The PDK used here is ASAP7 with modified .lib files: the timing, capacitance and power values were changed, while the .lef, .gds and wire RC files are unchanged. All results below are for the modified .lib, and differ from what the original PDK gives.

===== config.mk =====
export PLATFORM = asap7
export DESIGN_NAME = resp_signature_capture_flat
export DESIGN_NICKNAME = d
export VERILOG_FILES = /design/src/rtl/resp_signature_capture_if.sv /design/src/rtl/resp_signature_capture.sv /design/src/flat_wrapper.sv
export SDC_FILE = /design/constraint.sdc
export NUM_CORES = 1
export LEC_CHECK = 0
export ABC_CLOCK_PERIOD_IN_PS = 310
export BUFFER_PORTS_ARGS = -buffer_cell BUFx3_ASAP7_75t_R
export CORE_ASPECT_RATIO = 1.25
export CORE_UTILIZATION = 35
export CORNER = TC
export DETAILED_ROUTE_END_ITERATION = 12
export GPL_TIMING_DRIVEN = 0
export HOLD_SLACK_MARGIN = 3.0
export SYNTH_ARGS = -nofsm -noshare
export SYNTH_HDL_FRONTEND = slang
export SYNTH_SLANG_ARGS = --single-unit
export TC_NLDM_LIB_FILES = /design/modified/asap7sc7p5t_AO_RVT_TT_nldm_211120.lib /design/modified/asap7sc7p5t_INVBUF_RVT_TT_nldm_220122.lib /design/modified/asap7sc7p5t_OA_RVT_TT_nldm_211120.lib /design/modified/asap7sc7p5t_SIMPLE_RVT_TT_nldm_211120.lib /design/modified/asap7sc7p5t_SEQ_RVT_TT_nldm_220123.lib

===== constraint.sdc =====
# times in ps, capacitances in fF
create_clock -name CK -period 310 [get_ports CK]
set_input_delay 0 -clock CK [delete_from_list [all_inputs] [get_ports CK]]
set_output_delay 0 -clock CK [all_outputs]
set_load 10 [all_outputs]

===== src/rtl/resp_signature_capture_if.sv =====
// Bundle of the capture-session control, pattern/response stream, golden-table
// write port, captured-table read port and result outputs.
interface resp_signature_capture_if #(
    parameter int N_IN  = 5,
    parameter int SIG_W = 16
);
    // pat_valid has no ready: a pair is consumed on every rising edge where it
    // is high while capturing, unless start is also high (then it is dropped).
    logic              start;
    logic              pat_valid;
    logic [N_IN-1:0]   pat;
    logic              resp;
    logic              exp_we;
    logic [N_IN-1:0]   exp_addr;
    logic              exp_bit;
    logic [N_IN-1:0]   rd_addr;
    logic              rd_resp;
    logic              busy;
    logic              done;
    logic [SIG_W-1:0]  sig;
    logic [N_IN:0]     mismatch_cnt;
    logic [N_IN-1:0]   first_fail_pat;
    logic              first_fail_vld;
    logic              order_err;

    modport master (
        output start, pat_valid, pat, resp, exp_we, exp_addr, exp_bit, rd_addr,
        input  rd_resp, busy, done, sig, mismatch_cnt, first_fail_pat,
               first_fail_vld, order_err
    );

    modport slave (
        input  start, pat_valid, pat, resp, exp_we, exp_addr, exp_bit, rd_addr,
        output rd_resp, busy, done, sig, mismatch_cnt, first_fail_pat,
               first_fail_vld, order_err
    );
endinterface


===== src/rtl/resp_signature_capture.sv =====
// Captures single-bit DUT responses per stimulus pattern, compacts them into a
// MISR signature and compares them against a golden response table.
module resp_signature_capture #(
    parameter int               N_IN  = 5,
    parameter int               SIG_W = 16,
    parameter logic [SIG_W-1:0] POLY  = 16'h1021,
    parameter logic [SIG_W-1:0] SEED  = 16'hFFFF
) (
    input  logic                     CK,
    input  logic                     reset,
    resp_signature_capture_if.slave  bus,
    output logic [1:0]               dbg_state_o
);
    localparam int DEPTH = 1 << N_IN;

    typedef enum logic [1:0] {
        S_IDLE    = 2'd0,
        S_CAPTURE = 2'd1,
        S_DONE    = 2'd2
    } state_e;

    state_e            state_q, state_d;
    logic [DEPTH-1:0]  cap_q;
    logic [DEPTH-1:0]  gold_q;
    logic [SIG_W-1:0]  sig_q, sig_next;
    logic [N_IN:0]     cnt_q;
    logic [N_IN-1:0]   ffp_q;
    logic              ffv_q;
    logic              order_q;
    logic [N_IN-1:0]   exp_idx_q;
    logic              rd_resp_q;
    logic              accept;
    logic              miss;
    logic [SIG_W-1:0]  ins;

    assign accept = (state_q == S_CAPTURE) && bus.pat_valid && !bus.start;
    assign miss   = bus.resp != gold_q[bus.pat];

    always_ff @(posedge CK) begin
        if (reset) state_q <= S_IDLE;
        else       state_q <= state_d;
    end

    always_comb begin
        state_d = state_q;
        if (bus.start)
            state_d = S_CAPTURE;
        else if (accept && (bus.pat == '1))
            state_d = S_DONE;
    end

    always_comb begin
        ins = '0;
        ins[N_IN:0] = {bus.pat, bus.resp};
        sig_next = (sig_q << 1) ^ (sig_q[SIG_W-1] ? POLY : '0) ^ ins;
    end

    always_ff @(posedge CK) begin
        if (reset) begin
            cap_q     <= '0;
            gold_q    <= '0;
            sig_q     <= SEED;
            cnt_q     <= '0;
            ffp_q     <= '0;
            ffv_q     <= 1'b0;
            order_q   <= 1'b0;
            exp_idx_q <= '0;
            rd_resp_q <= 1'b0;
        end else begin
            rd_resp_q <= cap_q[bus.rd_addr];
            if (bus.start) begin
                sig_q     <= SEED;
                cnt_q     <= '0;
                ffp_q     <= '0;
                ffv_q     <= 1'b0;
                order_q   <= 1'b0;
                exp_idx_q <= '0;
            end else if (accept) begin
                cap_q[bus.pat] <= bus.resp;
                sig_q          <= sig_next;
                exp_idx_q      <= exp_idx_q + 1'b1;
                if (bus.pat != exp_idx_q) order_q <= 1'b1;
                if (miss) begin
                    if (cnt_q != '1) cnt_q <= cnt_q + 1'b1;
                    if (!ffv_q) begin
                        ffp_q <= bus.pat;
                        ffv_q <= 1'b1;
                    end
                end
            end
            // Golden table is frozen while a session is comparing against it.
            if (bus.exp_we && (state_q != S_CAPTURE))
                gold_q[bus.exp_addr] <= bus.exp_bit;
        end
    end

    assign bus.rd_resp        = rd_resp_q;
    assign bus.busy           = (state_q == S_CAPTURE);
    assign bus.done           = (state_q == S_DONE);
    assign bus.sig            = sig_q;
    assign bus.mismatch_cnt   = cnt_q;
    assign bus.first_fail_pat = ffp_q;
    assign bus.first_fail_vld = ffv_q;
    assign bus.order_err      = order_q;
    assign dbg_state_o        = state_q;
endmodule


===== src/flat_wrapper.sv =====
// flat-port wrapper written by rule: the top's interface ports become plain ports
module resp_signature_capture_flat 
#(
    parameter int               N_IN  = 5,
    parameter int               SIG_W = 16,
    parameter logic [SIG_W-1:0] POLY  = 16'h1021,
    parameter logic [SIG_W-1:0] SEED  = 16'hFFFF
)
  (CK, reset, dbg_state_o, bus_start, bus_pat_valid, bus_pat, bus_resp, bus_exp_we, bus_exp_addr, bus_exp_bit, bus_rd_addr, bus_rd_resp, bus_busy, bus_done, bus_sig, bus_mismatch_cnt, bus_first_fail_pat, bus_first_fail_vld, bus_order_err);
  resp_signature_capture_if #(.N_IN(N_IN), .SIG_W(SIG_W)) bus_i ();
  input  logic CK;
  input  logic reset;
  output logic [1:0] dbg_state_o;
  input wire logic [$bits(bus_i.start)-1:0] bus_start;
  input wire logic [$bits(bus_i.pat_valid)-1:0] bus_pat_valid;
  input wire logic [$bits(bus_i.pat)-1:0] bus_pat;
  input wire logic [$bits(bus_i.resp)-1:0] bus_resp;
  input wire logic [$bits(bus_i.exp_we)-1:0] bus_exp_we;
  input wire logic [$bits(bus_i.exp_addr)-1:0] bus_exp_addr;
  input wire logic [$bits(bus_i.exp_bit)-1:0] bus_exp_bit;
  input wire logic [$bits(bus_i.rd_addr)-1:0] bus_rd_addr;
  output wire logic [$bits(bus_i.rd_resp)-1:0] bus_rd_resp;
  output wire logic [$bits(bus_i.busy)-1:0] bus_busy;
  output wire logic [$bits(bus_i.done)-1:0] bus_done;
  output wire logic [$bits(bus_i.sig)-1:0] bus_sig;
  output wire logic [$bits(bus_i.mismatch_cnt)-1:0] bus_mismatch_cnt;
  output wire logic [$bits(bus_i.first_fail_pat)-1:0] bus_first_fail_pat;
  output wire logic [$bits(bus_i.first_fail_vld)-1:0] bus_first_fail_vld;
  output wire logic [$bits(bus_i.order_err)-1:0] bus_order_err;
  assign bus_i.start = bus_start;
  assign bus_i.pat_valid = bus_pat_valid;
  assign bus_i.pat = bus_pat;
  assign bus_i.resp = bus_resp;
  assign bus_i.exp_we = bus_exp_we;
  assign bus_i.exp_addr = bus_exp_addr;
  assign bus_i.exp_bit = bus_exp_bit;
  assign bus_i.rd_addr = bus_rd_addr;
  assign bus_rd_resp = bus_i.rd_resp;
  assign bus_busy = bus_i.busy;
  assign bus_done = bus_i.done;
  assign bus_sig = bus_i.sig;
  assign bus_mismatch_cnt = bus_i.mismatch_cnt;
  assign bus_first_fail_pat = bus_i.first_fail_pat;
  assign bus_first_fail_vld = bus_i.first_fail_vld;
  assign bus_order_err = bus_i.order_err;
  resp_signature_capture #(.N_IN(N_IN), .SIG_W(SIG_W), .POLY(POLY), .SEED(SEED)) u_core (.CK(CK), .reset(reset), .bus(bus_i), .dbg_state_o(dbg_state_o));
endmodule

===== asap7_excerpts/config.mk =====
# Some lines of asap7/config.mk
# The design's config.mk overrides what is set with ?=.
export DONT_USE_CELLS          = *x1p*_ASAP7* *xp*_ASAP7*
export DONT_USE_CELLS          += SDF* ICG*
export MIN_ROUTING_LAYER       ?= M2
export MIN_CLK_ROUTING_LAYER   ?= M4
export MAX_ROUTING_LAYER       ?= M7

===== asap7_excerpts/tech.lef =====
# Some lines of asap7/lef/asap7_tech_1x_201209.lef
LAYER M1
  TYPE ROUTING ;
  DIRECTION VERTICAL ;
  PITCH 0.036 ;
  WIDTH 0.018 ;
END M1
LAYER M2
  TYPE ROUTING ;
  DIRECTION HORIZONTAL ;
  WIDTH 0.018 ;
  PITCH 0.045 0.036 ;
END M2
LAYER M3
  TYPE ROUTING ;
  DIRECTION VERTICAL ;
  PITCH 0.036 ;
  WIDTH 0.018 ;
END M3
LAYER M4
  TYPE ROUTING ;
  DIRECTION HORIZONTAL ;
  PITCH 0.048 ;
  WIDTH 0.024 ;
END M4
LAYER M5
  TYPE ROUTING ;
  DIRECTION VERTICAL ;
  PITCH 0.048 ;
  WIDTH 0.024 ;
END M5
LAYER M6
  TYPE ROUTING ;
  DIRECTION HORIZONTAL ;
  PITCH 0.064 ;
  WIDTH 0.032 ;
END M6
LAYER M7
  TYPE ROUTING ;
  DIRECTION VERTICAL ;
  PITCH 0.064 ;
  WIDTH 0.032 ;
  TYPE ROUTING ;
  DIRECTION VERTICAL ;
END M7
# Some lines of asap7/lef/asap7sc7p5t_28_R_1x_220121a.lef
SITE asap7sc7p5t
  CLASS CORE ;
  SIZE 0.054 BY 0.270 ;
END asap7sc7p5t

===== asap7_excerpts/setRC.tcl =====
# Some lines of asap7/setRC.tcl
# Resistance in kohm and capacitance in fF, per um of wire. Final timing uses extracted values instead.
set_layer_rc -layer M2 -resistance 4.62311E-02 -capacitance 1.84542E-01
set_layer_rc -layer M3 -resistance 3.63251E-02 -capacitance 1.53955E-01
set_layer_rc -layer M4 -resistance 2.03083E-02 -capacitance 1.89434E-01
set_layer_rc -layer M5 -resistance 1.93005E-02 -capacitance 1.71593E-01
set_layer_rc -layer M6 -resistance 1.18619E-02 -capacitance 1.76146E-01
set_layer_rc -layer M7 -resistance 1.25311E-02 -capacitance 1.47030E-01
set_wire_rc -signal -resistance 3.23151E-02 -capacitance 1.73323E-01
set_wire_rc -clock -resistance 5.13971E-02 -capacitance 1.44549E-01

===== asap7_excerpts/modified/cells.lib =====
/* Modified .lib (not the original ASAP7 values) */
/* An excerpt, not the whole library; the values are the modified ones that the flow read. Cells:
   for some kinds of gate, the type with the most instances after synthesis of run 1. It also covers
   part of the worst setup path after layout of run 1. Some of that path's arcs have their delay
   table, with only the index points near the path's slews and loads. Of an arc's conditions, only
   those that set its delay on the path are kept. The other tables are samples, cut to their first
   index points. All files have the units and conditions of the first. Other cells, attributes and
   tables are omitted. */
/* /design/modified/asap7sc7p5t_AO_RVT_TT_nldm_211120.lib (modified) */
library (asap7sc7p5t_AO_RVT_TT_nldm_211120) {
  delay_model : table_lookup;
  capacitive_load_unit (1,ff);
  leakage_power_unit : "1pW";
  time_unit : "1ps";
  voltage_unit : "1V";
  input_threshold_pct_fall : 50;
  input_threshold_pct_rise : 50;
  nom_voltage : 0.7;
  output_threshold_pct_fall : 50;
  output_threshold_pct_rise : 50;
  slew_lower_threshold_pct_fall : 10;
  slew_lower_threshold_pct_rise : 10;
  slew_upper_threshold_pct_fall : 90;
  slew_upper_threshold_pct_rise : 90;
  lu_table_template (delay_template_7x7_x1) {
    variable_1 : input_net_transition;
    variable_2 : total_output_net_capacitance;
  }
  cell (AO21x1_ASAP7_75t_R) {
    area : 0.08748;
    leakage_power () {
      value : 54.5999;
    }
    pin (Y) {
      direction : output;
      function : "(A1 * A2) + (B)";
      timing () {
        related_pin : "A1";
        timing_sense : positive_unate;
        timing_type : combinational;
        cell_rise (delay_template_7x7_x1) {
          index_1 ("5, 10, 20");
          index_2 ("0.72, 1.44");
          values ( \
            "11.2751, 13.4881", \
            "12.0243, 14.2362", \
            "13.4005, 15.6148" \
          );
        }
      }
    }
    pin (A1) {
      direction : input;
      capacitance : 0.522663;
    }
    pin (A2) {
      direction : input;
      capacitance : 0.535819;
    }
    pin (B) {
      direction : input;
      capacitance : 0.536493;
    }
  }
}
/* /design/modified/asap7sc7p5t_INVBUF_RVT_TT_nldm_220122.lib (modified) */
library (asap7sc7p5t_INVBUF_RVT_TT_nldm_211120) {
  lu_table_template (delay_template_7x7_x1) {
    variable_1 : input_net_transition;
    variable_2 : total_output_net_capacitance;
  }
  cell (BUFx2_ASAP7_75t_R) {
    area : 0.0729;
    leakage_power () {
      value : 94.1339;
    }
    pin (Y) {
      direction : output;
      function : "A";
    }
    pin (A) {
      direction : input;
      capacitance : 0.534279;
    }
  }
  cell (BUFx6f_ASAP7_75t_R) {
    area : 0.1458;
    pin (Y) {
      direction : output;
      function : "A";
      timing () {
        related_pin : "A";
        timing_sense : positive_unate;
        timing_type : combinational;
        cell_rise (delay_template_7x7_x1) {
          index_1 ("5, 10, 20");
          index_2 ("2.88, 5.76");
          values ( \
            "14.9827, 17.4526", \
            "16.7483, 19.2131", \
            "20.12, 22.5748" \
          );
        }
      }
    }
    pin (A) {
      direction : input;
      capacitance : 1.20287;
    }
  }
  cell (INVx1_ASAP7_75t_R) {
    area : 0.04374;
    leakage_power () {
      value : 45.5313;
    }
    pin (Y) {
      direction : output;
      function : "!A";
      timing () {
        related_pin : "A";
        timing_sense : negative_unate;
        timing_type : combinational;
        cell_rise (delay_template_7x7_x1) {
          index_1 ("5, 10, 20");
          index_2 ("0.72, 1.44, 2.88");
          values ( \
            "4.55872, 6.49523, 10.2798", \
            "5.74158, 7.66649, 11.4265", \
            "7.65151, 10.0773, 13.9686" \
          );
        }
      }
    }
    pin (A) {
      direction : input;
      capacitance : 0.564134;
    }
  }
}
/* /design/modified/asap7sc7p5t_OA_RVT_TT_nldm_211120.lib (modified) */
library (asap7sc7p5t_OA_RVT_TT_nldm_211120) {
  lu_table_template (delay_template_7x7_x1) {
    variable_1 : input_net_transition;
    variable_2 : total_output_net_capacitance;
  }
  power_lut_template (power_template_7x7_x1) {
    variable_1 : input_transition_time;
    variable_2 : total_output_net_capacitance;
  }
  cell (OA211x2_ASAP7_75t_R) {
    area : 0.11664;
    leakage_power () {
      value : 99.821;
    }
    pin (Y) {
      direction : output;
      function : "(A1 * B * C) + (A2 * B * C)";
      timing () {
        related_pin : "B";
        timing_sense : positive_unate;
        timing_type : combinational;
        when : "(A1 * A2 * C)";
        cell_fall (delay_template_7x7_x1) {
          index_1 ("10, 20");
          index_2 ("1.44, 2.88");
          values ( \
            "43.8341, 48.6449", \
            "47.7616, 52.5492" \
          );
        }
      }
      internal_power () {
        related_pin : "C";
        when : "(!A1 * A2 * B)";
        rise_power (power_template_7x7_x1) {
          index_1 ("5, 10, 20");
          index_2 ("1.44, 2.88");
          values ( \
            "0.156908, 0.162062", \
            "0.155264, 0.160534", \
            "0.154094, 0.15896" \
          );
        }
      }
    }
    pin (A1) {
      direction : input;
      capacitance : 0.395355;
    }
    pin (A2) {
      direction : input;
      capacitance : 0.418695;
    }
    pin (B) {
      direction : input;
      capacitance : 0.318988;
    }
    pin (C) {
      direction : input;
      capacitance : 0.327608;
    }
  }
}
/* /design/modified/asap7sc7p5t_SIMPLE_RVT_TT_nldm_211120.lib (modified) */
library (asap7sc7p5t_SIMPLE_RVT_TT_nldm_211120) {
  lu_table_template (delay_template_7x7_x1) {
    variable_1 : input_net_transition;
    variable_2 : total_output_net_capacitance;
  }
  power_lut_template (power_template_7x7_x1) {
    variable_1 : input_transition_time;
    variable_2 : total_output_net_capacitance;
  }
  cell (AND3x1_ASAP7_75t_R) {
    area : 0.08748;
    leakage_power () {
      value : 61.4636;
    }
    pin (Y) {
      direction : output;
      function : "(A * B * C)";
      timing () {
        related_pin : "A";
        timing_sense : positive_unate;
        timing_type : combinational;
        cell_rise (delay_template_7x7_x1) {
          index_1 ("5, 10, 20");
          index_2 ("0.72, 1.44, 2.88");
          values ( \
            "19.2748, 22.6033, 28.2957", \
            "20.4151, 23.7853, 29.4122", \
            "22.9373, 26.2105, 31.893" \
          );
        }
      }
    }
    pin (A) {
      direction : input;
      capacitance : 0.495394;
    }
    pin (B) {
      direction : input;
      capacitance : 0.464533;
    }
    pin (C) {
      direction : input;
      capacitance : 0.463924;
    }
  }
  cell (NAND2x1_ASAP7_75t_R) {
    area : 0.08748;
    leakage_power () {
      value : 67.5143;
    }
    pin (Y) {
      direction : output;
      function : "(!A) + (!B)";
      timing () {
        related_pin : "A";
        timing_sense : negative_unate;
        timing_type : combinational;
        cell_fall (delay_template_7x7_x1) {
          index_1 ("20, 40");
          index_2 ("0.72, 1.44");
          values ( \
            "12.6577, 15.6377", \
            "15.7347, 19.4078" \
          );
        }
      }
      internal_power () {
        related_pin : "B";
        rise_power (power_template_7x7_x1) {
          index_1 ("5, 10, 20");
          index_2 ("0.72, 1.44");
          values ( \
            "0.174506, 0.181447", \
            "0.16764, 0.173079", \
            "0.160849, 0.164987" \
          );
        }
      }
    }
    pin (A) {
      direction : input;
      capacitance : 0.960478;
    }
    pin (B) {
      direction : input;
      capacitance : 0.960621;
    }
  }
  cell (NOR2x1_ASAP7_75t_R) {
    area : 0.08748;
    leakage_power () {
      value : 46.7758;
    }
    pin (Y) {
      direction : output;
      function : "(!A * !B)";
      timing () {
        related_pin : "A";
        timing_sense : negative_unate;
        timing_type : combinational;
        cell_rise (delay_template_7x7_x1) {
          index_1 ("5, 10");
          index_2 ("0.72, 1.44");
          values ( \
            "9.59102, 12.4904", \
            "11.1448, 14.0671" \
          );
        }
      }
    }
    pin (A) {
      direction : input;
      capacitance : 1.1015;
    }
    pin (B) {
      direction : input;
      capacitance : 1.1189;
    }
  }
  cell (OR3x1_ASAP7_75t_R) {
    area : 0.08748;
    leakage_power () {
      value : 61.2476;
    }
    pin (Y) {
      direction : output;
      function : "(A) + (B) + (C)";
    }
    pin (A) {
      direction : input;
      capacitance : 0.544188;
    }
    pin (B) {
      direction : input;
      capacitance : 0.508817;
    }
    pin (C) {
      direction : input;
      capacitance : 0.50908;
    }
  }
  cell (OR4x1_ASAP7_75t_R) {
    area : 0.10206;
    pin (Y) {
      direction : output;
      function : "(A) + (B) + (C) + (D)";
      timing () {
        related_pin : "C";
        timing_sense : positive_unate;
        timing_type : combinational;
        cell_fall (delay_template_7x7_x1) {
          index_1 ("20, 40");
          index_2 ("0.72, 1.44, 2.88");
          values ( \
            "31.6254, 34.935, 40.272", \
            "34.7506, 38.0496, 43.3779" \
          );
        }
      }
    }
    pin (A) {
      direction : input;
      capacitance : 0.548481;
    }
    pin (B) {
      direction : input;
      capacitance : 0.507707;
    }
    pin (C) {
      direction : input;
      capacitance : 0.503955;
    }
    pin (D) {
      direction : input;
      capacitance : 0.521853;
    }
  }
  cell (XNOR2x2_ASAP7_75t_R) {
    area : 0.16038;
    leakage_power () {
      value : 134.826;
    }
    pin (Y) {
      direction : output;
      function : "(A * B) + (!A * !B)";
      timing () {
        related_pin : "A";
        timing_sense : positive_unate;
        timing_type : combinational;
        when : "B";
        cell_rise (delay_template_7x7_x1) {
          index_1 ("5, 10");
          index_2 ("1.44, 2.88, 5.76");
          values ( \
            "25.2488, 29.5099, 36.8276", \
            "26.5801, 30.8406, 38.1598" \
          );
        }
      }
    }
    pin (A) {
      direction : input;
      capacitance : 0.982382;
    }
    pin (B) {
      direction : input;
      capacitance : 0.949751;
    }
  }
}
/* /design/modified/asap7sc7p5t_SEQ_RVT_TT_nldm_220123.lib (modified) */
library (asap7sc7p5t_SEQ_RVT_TT_nldm_220123) {
  lu_table_template (delay_template_7x7) {
    variable_1 : input_net_transition;
    variable_2 : total_output_net_capacitance;
  }
  power_lut_template (passive_power_template_7x1) {
    variable_1 : input_transition_time;
  }
  cell (DFFHQNx1_ASAP7_75t_R) {
    area : 0.2916;
    leakage_power () {
      value : 126.355;
    }
    pin (QN) {
      direction : output;
      function : "IQN";
      timing () {
        related_pin : "CLK";
        timing_sense : non_unate;
        timing_type : rising_edge;
        cell_rise (delay_template_7x7) {
          index_1 ("10, 20, 40, 80");
          index_2 ("1.44, 2.88");
          values ( \
            "53.4897, 61.4278", \
            "56.7494, 64.6866", \
            "62.1524, 70.0953", \
            "69.5804, 77.5282" \
          );
        }
      }
    }
    pin (CLK) {
      direction : input;
      capacitance : 0.379789;
      internal_power () {
        when : "(!D * !QN)";
        fall_power (passive_power_template_7x1) {
          index_1 ("5, 10");
          values ( \
            "0.350041, 0.347947" \
          );
        }
      }
    }
    pin (D) {
      direction : input;
      capacitance : 0.447058;
    }
    ff (IQN,IQNN) {
      clocked_on : "CLK";
      next_state : "!D";
    }
  }
}

(results with the modified .lib)
# Word level (Yosys, flattened, before mapping)
# Index checks and enable logic that the tools add are counted.
[classes]
reduce_logical = 14
mul = 0
n_div = 0
n_eq_ne = 7
addsub = 2
muxes = 13
n_lt_le_gt_ge = 5
shifts = 0
n_bitwise = 4
[ops]
columns = ["operator", "count"]
rows = [
  ["$bwmux W32", 2],
  ["$lt A5 B6 Y1 const B", 3],
  ["$xor A16 B16 Y16", 1],
  ["$xor A16 B6 Y16", 1],
  ["$mux W13", 1],
  ["$bmux W1 S5", 2],
  ["$demux W1 S5", 2],
  ["$ge A5 B1 Y1 const B", 2],
  ["$add A6 B1 Y6 const B", 1],
  ["$logic_and A1 B1 Y1", 6],
  ["$mux W1", 6],
  ["$ne A6 B6 Y1 const B", 1],
  ["$reduce_and A2 Y1", 3],
  ["$reduce_and A3 Y1", 2],
  ["$add A5 B1 Y5 const B", 1],
  ["$eq A5 B5 Y1 const B", 1],
  ["$ne A5 B5 Y1", 1],
  ["$eq A2 B1 Y1 const B", 1],
  ["$eq A2 B2 Y1 const B", 1],
  ["$ne A2 B1 Y1 const B", 1],
  ["$not A1 Y1", 2],
  ["$reduce_bool A2 Y1", 1],
  ["$reduce_or A2 Y1", 1],
  ["$logic_not A1 Y1", 1],
  ["$ne A1 B1 Y1", 1],
]
[totals]
romBits = 0
inputBits = 22
out_inout_bits = 34
latchBits = 0
reg_bits = 101
ram_bits = 0
mem_count = 0

# Logic depth before layout (Yosys ltp)
# Gate-level depths: netlist of run 1.
[depth]
depth_word = 6
depth_mapped = 11

# Worst setup path before layout of run 1
# OpenSTA, ideal clock, no wires.
[synth_path]
path_type = "flip-flop to flip-flop"
from = "register u_core.state_q[0] (netlist: u_core.dbg_state_o[0])"
to = "register u_core.cap_q[31]"
stages_incl_launch_ff = 11
synth_period_minus_slack_ps = 323.9
path_slack_ps = -13.9
arrival_time_ps = 309.6
cell_sequence = "DFFHQNx1 INVx1 AND3x1 BUFx2 AND2x2 AND3x1 BUFx2 NAND2x1 NAND2x1 OA211x2 BUFx2"
[synth_via]
elab_chain_len = 4
[synth_lines]
columns = ["element", "line_no", "rtl"]
rows = [
  ["from (decl)", "resp_signature_capture.sv:22", "state_e state_q, state_d;"],
  ["from (signal assigned)", "resp_signature_capture.sv:41", "else state_q <= state_d;"],
  ["$eq A2 B1 Y1", "resp_signature_capture.sv:36", "assign accept = (state_q == S_CAPTURE) && bus.pat_valid && !bus.start;"],
  ["$logic_and A1 B1 Y1 (2 in a row)", "resp_signature_capture.sv:36", ""],
  ["$reduce_and A2 Y1 (no line)", "n/a", ""],
  ["to (signal, indexed assignment)", "resp_signature_capture.sv:79", "cap_q[bus.pat] <= bus.resp;"],
  ["to (decl)", "resp_signature_capture.sv:23", "logic [DEPTH-1:0] cap_q;"],
]
# No other way between the ends.
# A chain may end at the register's enable or synchronous reset.

# Final worst setup path of run 1
[layout_path]
from = "register u_core.gold_q[10]"
to = "register u_core.cnt_q[1] (netlist: u_core.bus.mismatch_cnt[1])"
[layout_via]
elab_chain_len = 4
[layout_lines]
columns = ["element", "line_no", "rtl"]
rows = [
  ["from (decl)", "resp_signature_capture.sv:24", "logic [DEPTH-1:0] gold_q;"],
  ["from (signal, indexed assignment)", "resp_signature_capture.sv:93", "gold_q[bus.exp_addr] <= bus.exp_bit;"],
  ["$bmux W1 S5", "resp_signature_capture.sv:37", "assign miss = bus.resp != gold_q[bus.pat];"],
  ["$mux W1 (not written as such)", "resp_signature_capture.sv:37", ""],
  ["$ne A1 B1 Y1", "resp_signature_capture.sv:37", ""],
  ["$reduce_and A3 Y1 (no line)", "n/a", ""],
  ["to (signal assigned)", "resp_signature_capture.sv:84", "if (cnt_q != '1) cnt_q <= cnt_q + 1'b1;"],
  ["to (decl)", "resp_signature_capture.sv:26", "logic [N_IN:0] cnt_q;"],
]
# No other way between the ends. The select of a mux whose other input is x is not followed.

# The excerpt's cells in the synthesized netlist of run 1
[synth_cell_usage]
columns = ["lib_cell", "count", "total_area_um2"]
rows = [
  ["DFFHQNx1", 101, 29.452],
  ["INVx1", 91, 3.980],
  ["BUFx2", 88, 6.415],
  ["NAND2x1", 81, 7.086],
  ["AND3x1", 72, 6.299],
  ["OA211x2", 57, 6.648],
  ["OR3x1", 49, 4.287],
  ["AO21x1", 39, 3.412],
  ["OR4x1", 14, 1.429],
  ["XNOR2x2", 13, 2.085],
  ["NOR2x1", 9, 0.787],
  ["BUFx6f", 3, 0.437],
  ["types not in the excerpt (18)", 129, 15.644],
  ["all cells", 746, 87.961],
]

# Worst setup path after layout of run 1, arc by arc
# Extracted parasitics: loads include the wires, and delays are computed at the effective capacitance, not at the whole load.
[layout_path_start]
path_type = "flip-flop to flip-flop"
launch_clock_arrival_ps = 68.0
[layout_path_arcs]
columns = ["lib_cell", "arc", "edge_in_out", "wire_delay_in_ps", "input_transition_ps", "fanout", "output_load_fF", "arc_delay_ps", "t_out_ps"]
rows = [
  ["DFFHQNx1", "CLK->QN", "rise->rise", 0.0, 29.1, 2, 2.58, 65.4, 133.4],
  ["NAND2x1", "A->Y", "rise->fall", 0.2, 34.9, 1, 0.41, 13.4, 147.0],
  ["OA211x2", "B->Y", "fall->fall", 0.0, 11.2, 1, 0.59, 41.4, 188.5],
  ["OA21x2", "A2->Y", "fall->fall", 0.0, 14.9, 2, 2.13, 33.7, 222.2],
  ["OR3x1", "A->Y", "fall->fall", 0.1, 16.5, 4, 2.98, 31.1, 253.3],
  ["OR4x1", "C->Y", "fall->fall", 0.3, 22.4, 1, 1.27, 34.5, 288.1],
  ["BUFx6f", "A->Y", "fall->fall", 0.1, 14.6, 5, 5.45, 21.5, 309.6],
  ["NAND2x2", "A->Y", "fall->rise", 0.7, 11.8, 2, 1.31, 14.7, 325.0],
  ["OA211x2", "A2->Y", "rise->rise", 0.1, 15.5, 1, 1.24, 33.3, 358.4],
  ["BUFx6f", "A->Y", "rise->rise", 0.1, 16.4, 1, 0.54, 16.9, 375.4],
]
[layout_capture]
arrival_time_ps = 375.5
required_ps = 368.8
path_slack_ps = -6.6

(results with the modified .lib)
==> results of run 1 <==
-- final cells by class --
type                            count  share of cell area
Multi-Input combinational cell    460               0.463
Sequential cell                   101               0.287
Buffer                             93              0.0722
Inverter                           91              0.0389
Clock buffer                       10              0.0121
Timing Repair Buffer              102              0.0823
Tap cell                          130              0.0369
Clock inverter                      6             0.00851
-- cells in the mapped netlist, types with 7 or more instances --
master / number
INVx1_ASAP7_75t_R: 91
AOI21x1_ASAP7_75t_R: 18
AND3x1_ASAP7_75t_R: 72
AO31x2_ASAP7_75t_R: 7
NOR2x1_ASAP7_75t_R: 9
OR4x1_ASAP7_75t_R: 14
AO21x1_ASAP7_75t_R: 39
DFFHQNx1_ASAP7_75t_R: 101
BUFx2_ASAP7_75t_R: 88
AND2x2_ASAP7_75t_R: 24
OR3x1_ASAP7_75t_R: 49
OA21x2_ASAP7_75t_R: 19
OAI21x1_ASAP7_75t_R: 26
XNOR2x2_ASAP7_75t_R: 13
OA211x2_ASAP7_75t_R: 57
NAND2x1_ASAP7_75t_R: 81
AND4x1_ASAP7_75t_R: 7
-- path summary, 6_finish.rpt --
path / from / to / cells past startpoint
setup / recovery: u_core.gold_q[10] / u_core.bus.mismatch_cnt[1] / 9
setup reg to reg: u_core.gold_q[10] / u_core.bus.mismatch_cnt[1] / 9
hold / removal: bus_pat[4] / u_core.cap_q[25] / 6
hold reg to reg: u_core.bus.first_fail_pat[3] / u_core.bus.first_fail_pat[3] / 1
-- critical path, delay by kind of cell (launching register included) --
family / cells / cell delay, ps
DFF: 1 / 65
AOI/OAI and AO/OA: 3 / 108
and+or+nand+nor: 4 / 94
buffers and inverters: 2 / 38
-- state kept, by name, indices dropped and copies added (netlist names) --
register                   count
u_core.bus.mismatch_cnt        6
u_core.bus.rd_resp             1
u_core.bus.first_fail_pat      5
u_core.bus.order_err           1
u_core.dbg_state_o             2
u_core.cap_q                  32
u_core.bus.first_fail_vld      1
u_core.gold_q                 32
u_core.bus.sig                16
u_core.exp_idx_q               5
-- layer usage --
| metal | up-vias | global-route usage |
|---|---|---|
| M2 | 3599 | 0.162 |
| M1 | 2720 | - |
| M3 | 218 | 0.160 |
| M6 | 0 | 0 |
| M7 | - | 0 |
| M4 | 48 | 0.0114 |
| M5 | 0 | 0.0224 |
-- per-stage QoR --
| step | setup WS, ps | instances | cell area (um^2) |
|---|---|---|---|
| finish | -6.65 | 993 | 103 |
| global route | -10.8 | 993 | 103 |
| CTS | -9.06 | 989 | 102 |
| detailed placement | -15.3 | 928 | 96.3 |
| global placement | -15.5 | 928 | 96.3 |
| floorplan | 1.65 | 746 | 88.0 |
-- kinds of logic (layout without fill, tap and decap cells) --
| group | Yosys count | after routing | share of synthesized area |
|---|---|---|---|
| DFF | 101 | 101 | 0.335 |
| buffers and inverters | 185 | 302 | 0.130 |
| xor gates and xnor gates | 14 | 14 | 0.0255 |
| and+or+nand+nor | 271 | 271 | 0.279 |
| AOI/OAI and AO/OA | 175 | 175 | 0.230 |
-- what timing repair did --
item,in CTS,in global routing
gates resized for setup,6,5
hold buffers,36,0
endpoints found under the hold margin,51,0
setup buffers,10,4
endpoints found under the setup margin,19,21
pin swaps,4,4
cloned,0,0
-- power breakdown --
group          internal [W]  switching, W
logic             0.0000425     0.0000697
clock network     0.0000612      0.000132
registers          0.000236    0.00000242
==> out/results.txt, run 1 <==
The via count of the first global-routing pass came out at 5926. The number of setup violations in the final report is 2, and the final count of hold timing violations is 0. The tightest min-delay check is of the in2reg type. The total vias in the final route came out at 6585. Clock latency on the worst-skew pair, taken at its later pin, is 69 ps. STA puts the critical path data arrival time at 375 ps. The estimated wirelength of the detail-placed design came out at 1.45 mm. The congestion estimate from routability-driven global placement came to 0.545. The checks that failed: setup timing. The library cell used most frequently in the layout, excluding fill and tap cells, is BUFx2_ASAP7_75t_R. The top-area cell type share of the netlist area works out to 0.335. The signal on the critical path passes through NAND2x1 > OA211x2 > OA21x2 > OR3x1 > OR4x1 > BUFx6f > NAND2x2 > OA211x2 > BUFx6f. In this run the count of I/O pins placed on the die edge is 56. For this run the aggregate overflow at the end of global routing stands at 0. The worst-case IR drop observed on VDD is 2.05 mV. The number of levels in the clock H-tree came out at 3.

After detailed routing, the total wire length is 1.94 mm. For the total length of routed M3 wires, the log shows 1.01 mm. Static timing analysis puts the maximum clock frequency at 3160 MHz. Entering global routing, the biggest net connects 20 pins. The tightest slew margin relative to the limit was 0.812. Summing all multi-input logic gate instances after layout gives 47.5 um^2. The detailed router put a total of 799 um of wire on M2. Power spread over the standard cell area amounts to 5300 nW/um^2.

The synthesized netlist contains 30 unique library cells. Yosys attributes the largest share of cell area to DFFHQNx1_ASAP7_75t_R, NAND2x1_ASAP7_75t_R, OA211x2_ASAP7_75t_R, BUFx2_ASAP7_75t_R, AND3x1_ASAP7_75t_R. The number of antenna diodes came out at 0. Most area-hungry cell type in the Yosys netlist: DFFHQNx1_ASAP7_75t_R. The maximum net fanout on the critical path is 5, and the CTS buffer count is 9. The number of port buffers is 52. Detailed routing placed a total of 70 um of wire on M4. The count of nets left with antenna violations once routing finished came out at 0. The detailed router used layers up to and including M5. Summed over all failing endpoints, the final setup total negative slack is -12.9 ps. The sequential share of the synthesized area was 0.335; the net count after synthesis was 768.

TritonCTS built the clock tree. For the register area, the log shows 29.5 um^2. The tree is rooted in a BUFx4_ASAP7_75t_R. On the critical path, the stage with the largest delay is an instance of DFFHQNx1_ASAP7_75t_R. STA classifies the critical path endpoint as a register. Before antenna repair, the detailed router went through 4 iterations. The tools report the final count of pins violating max slew as 0.

After clock tree synthesis, the clock-pin slew on the worst setup and hold paths is 30 ps. Relative to the synthesized area, the layout overhead comes to 16.8%. After the last flow step, the layout net total stands at 880. Setup repair after global routing could not meet its margin everywhere. By startpoint and endpoint, the worst setup path is classified as reg2reg.

For this run, the slowest stage of the critical path takes 65 ps. From bottom edge to top edge, the die measures 19.7 um. From left edge to right edge, the die measures 16.2 um.

The floorplan has 65 rows. The first global-routing pass estimated 2.99 mm of wire. The run finished, with violations left. The share of cells above drive strength 1 is 0.396.

Dividing the detail-routed wire length by the instance count gives 1.95 um. The tree built by TritonCTS fans out to 101 sinks. The initial core utilization is 0.354.

Detail-routed via count per cell: 6.63. Across all hold checks on the routed design, the worst slack comes to 4.64 ps. Max-cap violations in this run came to 0. The power after layout came out at 0.000544 W.

The logs give 369 ps for the required time of the worst setup path and 1 for the yosys synthesis warning count. Dividing the synthesized area by the synthesized cell count gives 0.118 um^2. Summed over all cells, the static leakage comes to 62.9 nW. The run gives 746 as the cell count after synthesis. For the final database, setup skew stands at 4.97 ps. In the routed design, unresolved DRC markers number 0. The synthesized netlist occupies a cell area of 88.0 um^2. The library cells used most frequently in the layout, excluding fill and tap cells, are BUFx2_ASAP7_75t_R, DFFHQNx1_ASAP7_75t_R, INVx1_ASAP7_75t_R. After floorplanning, the core was sized to cover 248 um^2. The smallest clock period supported by the final layout is computed as 317 ps.

The die footprint is 319 um^2. STA classifies the critical path startpoint as a register. Part of the cycle the worst path needs: 1.02.

The minimum setup slack in the final design is -6.65 ps. The actual slew at the worst max-slew pin is 60.2 ps, and the buffer depth of the longest clock path is 2. The total of flip-flops plus latches after synthesis works out to 101. In this run, the number of DRC markers left after iteration 0 of detailed routing was 151. In the synthesized netlist the dominant register cell turns out to be DFFHQNx1_ASAP7_75t_R. The post-synthesis async set-or-reset flop share works out to 0. The count of filler cells inserted in the layout is 1324, and the post-layout utilization of the core is 0.414.

The run gives 0.0737 as the combined global-route utilization of all metal layers. The worst register-to-register path has a setup slack of -7 ps.
Power figures use the tool's default switching activity.
==> run 2: changes to the inputs <==
- CORE_UTILIZATION: 35 -> 54
- PLACE_DENSITY: default -> 0.78
(results with the modified .lib)
==> out/results.txt, run 2 (synthesis results as in run 1) <==
The run finished, with violations left. The final reports fail on setup timing. In the final timing run, aggregate negative setup slack is -2.30 ps. Across all hold checks on the routed design, the worst slack comes to 6.51 ps. Along the worst path, the maximum fanout reaches 6. The total core area is 159 um^2, and the count of filler cells inserted in the layout is 863. The logs give 0 for the final count of hold timing violations and 0.105 for the combined global-route utilization of all metal layers. The run gives 68 ps as the clock network latency to the later pin of the worst-skew pair.

The tools report the maximum vdd drop as 1.79 mV. Entering global routing, the biggest net connects 17 pins. The die footprint is 218 um^2, and the buffer depth of the longest clock path is 2. In this run the worst setup path begins at u_core.gold_q[15]. The non-filler instance count after layout came out at 955. Total power per unit cell area: 5190 nW/um^2. In this run the cell area measured after placement is 95.6 um^2.

In this run the most critical hold path is launched from bus_pat[4]. After the first detailed-routing iteration, the DRC count stood at 154. The part of the cycle the worst path needs came out at 1.00. Setup violations remaining at the end of the flow were counted as 2. TritonCTS built the clock tree. The tools report the required time of the worst setup path as 364 ps. Worst flop-to-flop path startpoint: u_core.gold_q[15]. The run gives 869 as the final net count.

Upper clock frequency limit: 3210 MHz. In the routed design, unresolved DRC markers number 0. The tightest slew margin relative to the limit is 0.816, and the placed instance count is 902. The worst setup path is launched from a register. STA classifies the critical path endpoint as a register. The total vias in the final route was 6694; the CTS buffer count was 9. For the worst setup path, the data arrival time is 366 ps.

The first global-routing pass estimated 2.97 mm of wire. OpenSTA, run right after detailed placement, puts the worst setup slack at -16.1 ps. Relative to the synthesized area, the layout overhead comes to 14.0%. Most common cell after layout, fill and taps aside: BUFx2_ASAP7_75t_R. For the number of detailed-route iterations in the first pass, the log shows 4.

In this run the worst hold path is classified as in2reg. Setup repair after global routing could not meet its margin everywhere. The tools report the last weighted congestion value of the routability-driven placer as 0.579.

The initial core utilization is 0.552. The actual slew at the worst max-slew pin was 59.0 ps. The tool flagged a number of max-cap violations equal to 0. 56 I/O pins were placed. Kind of critical path: reg2reg. The die height is 16.3 um, and the leftover overflow at the end of global routing is 0. The logs give -1.24 ps for the minimum setup slack in the final design and 6317 for the via count of the first global-routing pass. The library cells used most frequently in the layout, excluding fill and tap cells, are BUFx2_ASAP7_75t_R, DFFHQNx1_ASAP7_75t_R, INVx1_ASAP7_75t_R. The share of cells above drive strength 1 was 0.387. The tree is rooted in a BUFx4_ASAP7_75t_R. The run gives 0 as the final count of pins violating max slew. The final instance area is 100 um^2, and the area of the multi-input gates is 47.4 um^2. The clock transition at the registers of the reported paths works out to 27 ps. In this run the tool buffered the top-level ports with 52 buffer cells. Measured along the x axis, the die boundary spans 13.4 um. The register area is 29.5 um^2, and the static leakage power is 60.9 nW. For the CTS sink count, the log shows 101.

The estimated wirelength of the detail-placed design is 1.41 mm, and the detail-routed via count per cell is 7.01. In this run the remaining antenna-violating nets after routing total 0. For the final database, setup skew stands at 4.78 ps. The total wirelength of the detailed-routed design is 1.86 mm, and the number of standard-cell rows in the floorplan is 52.

The number of antenna diodes is 0. The smallest clock period supported by the final layout is computed as 311 ps. In this run the number of H-tree levels came out at 3. After detailed routing, the average wire length per cell comes to 1.95 um.

In this run the register-to-register setup slack is -1 ps.
## run 2: cell count changes in the layout (fill, tap and decap cells not counted), moves of 2 or more
cell,delta
BUFx3_ASAP7_75t_R,-6
BUFx2_ASAP7_75t_R,-2
BUFx6f_ASAP7_75t_R,-3
INVx2_ASAP7_75t_R,+2
## run 2: layout make-up
cell class / instances / area share
Multi-Input combinational cell: 460 / 0.473
Sequential cell: 101 / 0.294
Timing Repair Buffer: 93 / 0.0763
Buffer: 91 / 0.0710
Inverter: 91 / 0.0398
Tap cell: 104 / 0.0302
Clock buffer: 10 / 0.0124
Clock inverter: 5 / 0.00364
## run 2: worst paths after layout
path                                  endpoint  cells past startpoint
setup reg to reg    u_core.bus.mismatch_cnt[0]                      8
hold reg to reg   u_core.bus.first_fail_pat[4]                      1
hold / removal                u_core.cap_q[25]                      6
setup / recovery    u_core.bus.mismatch_cnt[0]                      8
## run 2: metrics by stage
| step | total power, W | utilization |
|---|---|---|
| detailed placement | 0.000351 | 0.600 |
| global route | 0.000536 | 0.630 |
| CTS | 0.000519 | 0.628 |
| finish | 0.000521 | 0.630 |
| global placement | 0.000349 | 0.600 |
| floorplan | 0.000329 | - |
## run 2: critical path, cell delays in order (launching register included)
cell	delay [ps]
DFFHQNx1_ASAP7_75t_R	61
NAND2x1_ASAP7_75t_R	12
OA211x2_ASAP7_75t_R	50
OA21x2_ASAP7_75t_R	32
OR5x1_ASAP7_75t_R	41
OR4x1_ASAP7_75t_R	33
BUFx6f_ASAP7_75t_R	22
NAND2x2_ASAP7_75t_R	13
OA211x2_ASAP7_75t_R	33
## run 2: report_power, final
group / switching [W] / internal [W]
clock: 0.000117 / 0.0000547
combinational: 0.0000688 / 0.0000414
sequential: 0.00000236 / 0.000236
total: 0.000188 / 0.000332
## run 2: metal layers
layer | up-vias | wire length [um] | global-route usage | share of wire
M1 | 2697 | - | - | -
M2 | 3640 | 669 | 0.217 | 0.36
M3 | 303 | 1030 | 0.239 | 0.55
M4 | 54 | 115 | 0.0183 | 0.062
M5 | 0 | 50 | 0.0308 | 0.027
M6 | 0 | 0 | 0 | 0
M7 | - | 0 | 0 | 0
## run 2: repair_timing
action | in CTS | in global routing
setup buffers | 7 | 1
pin swaps | 9 | 4
endpoints found under the setup margin | 9 | 12
hold endpoints to repair | 42 | 1
resized for setup | 3 | 4
hold buffers | 32 | 1
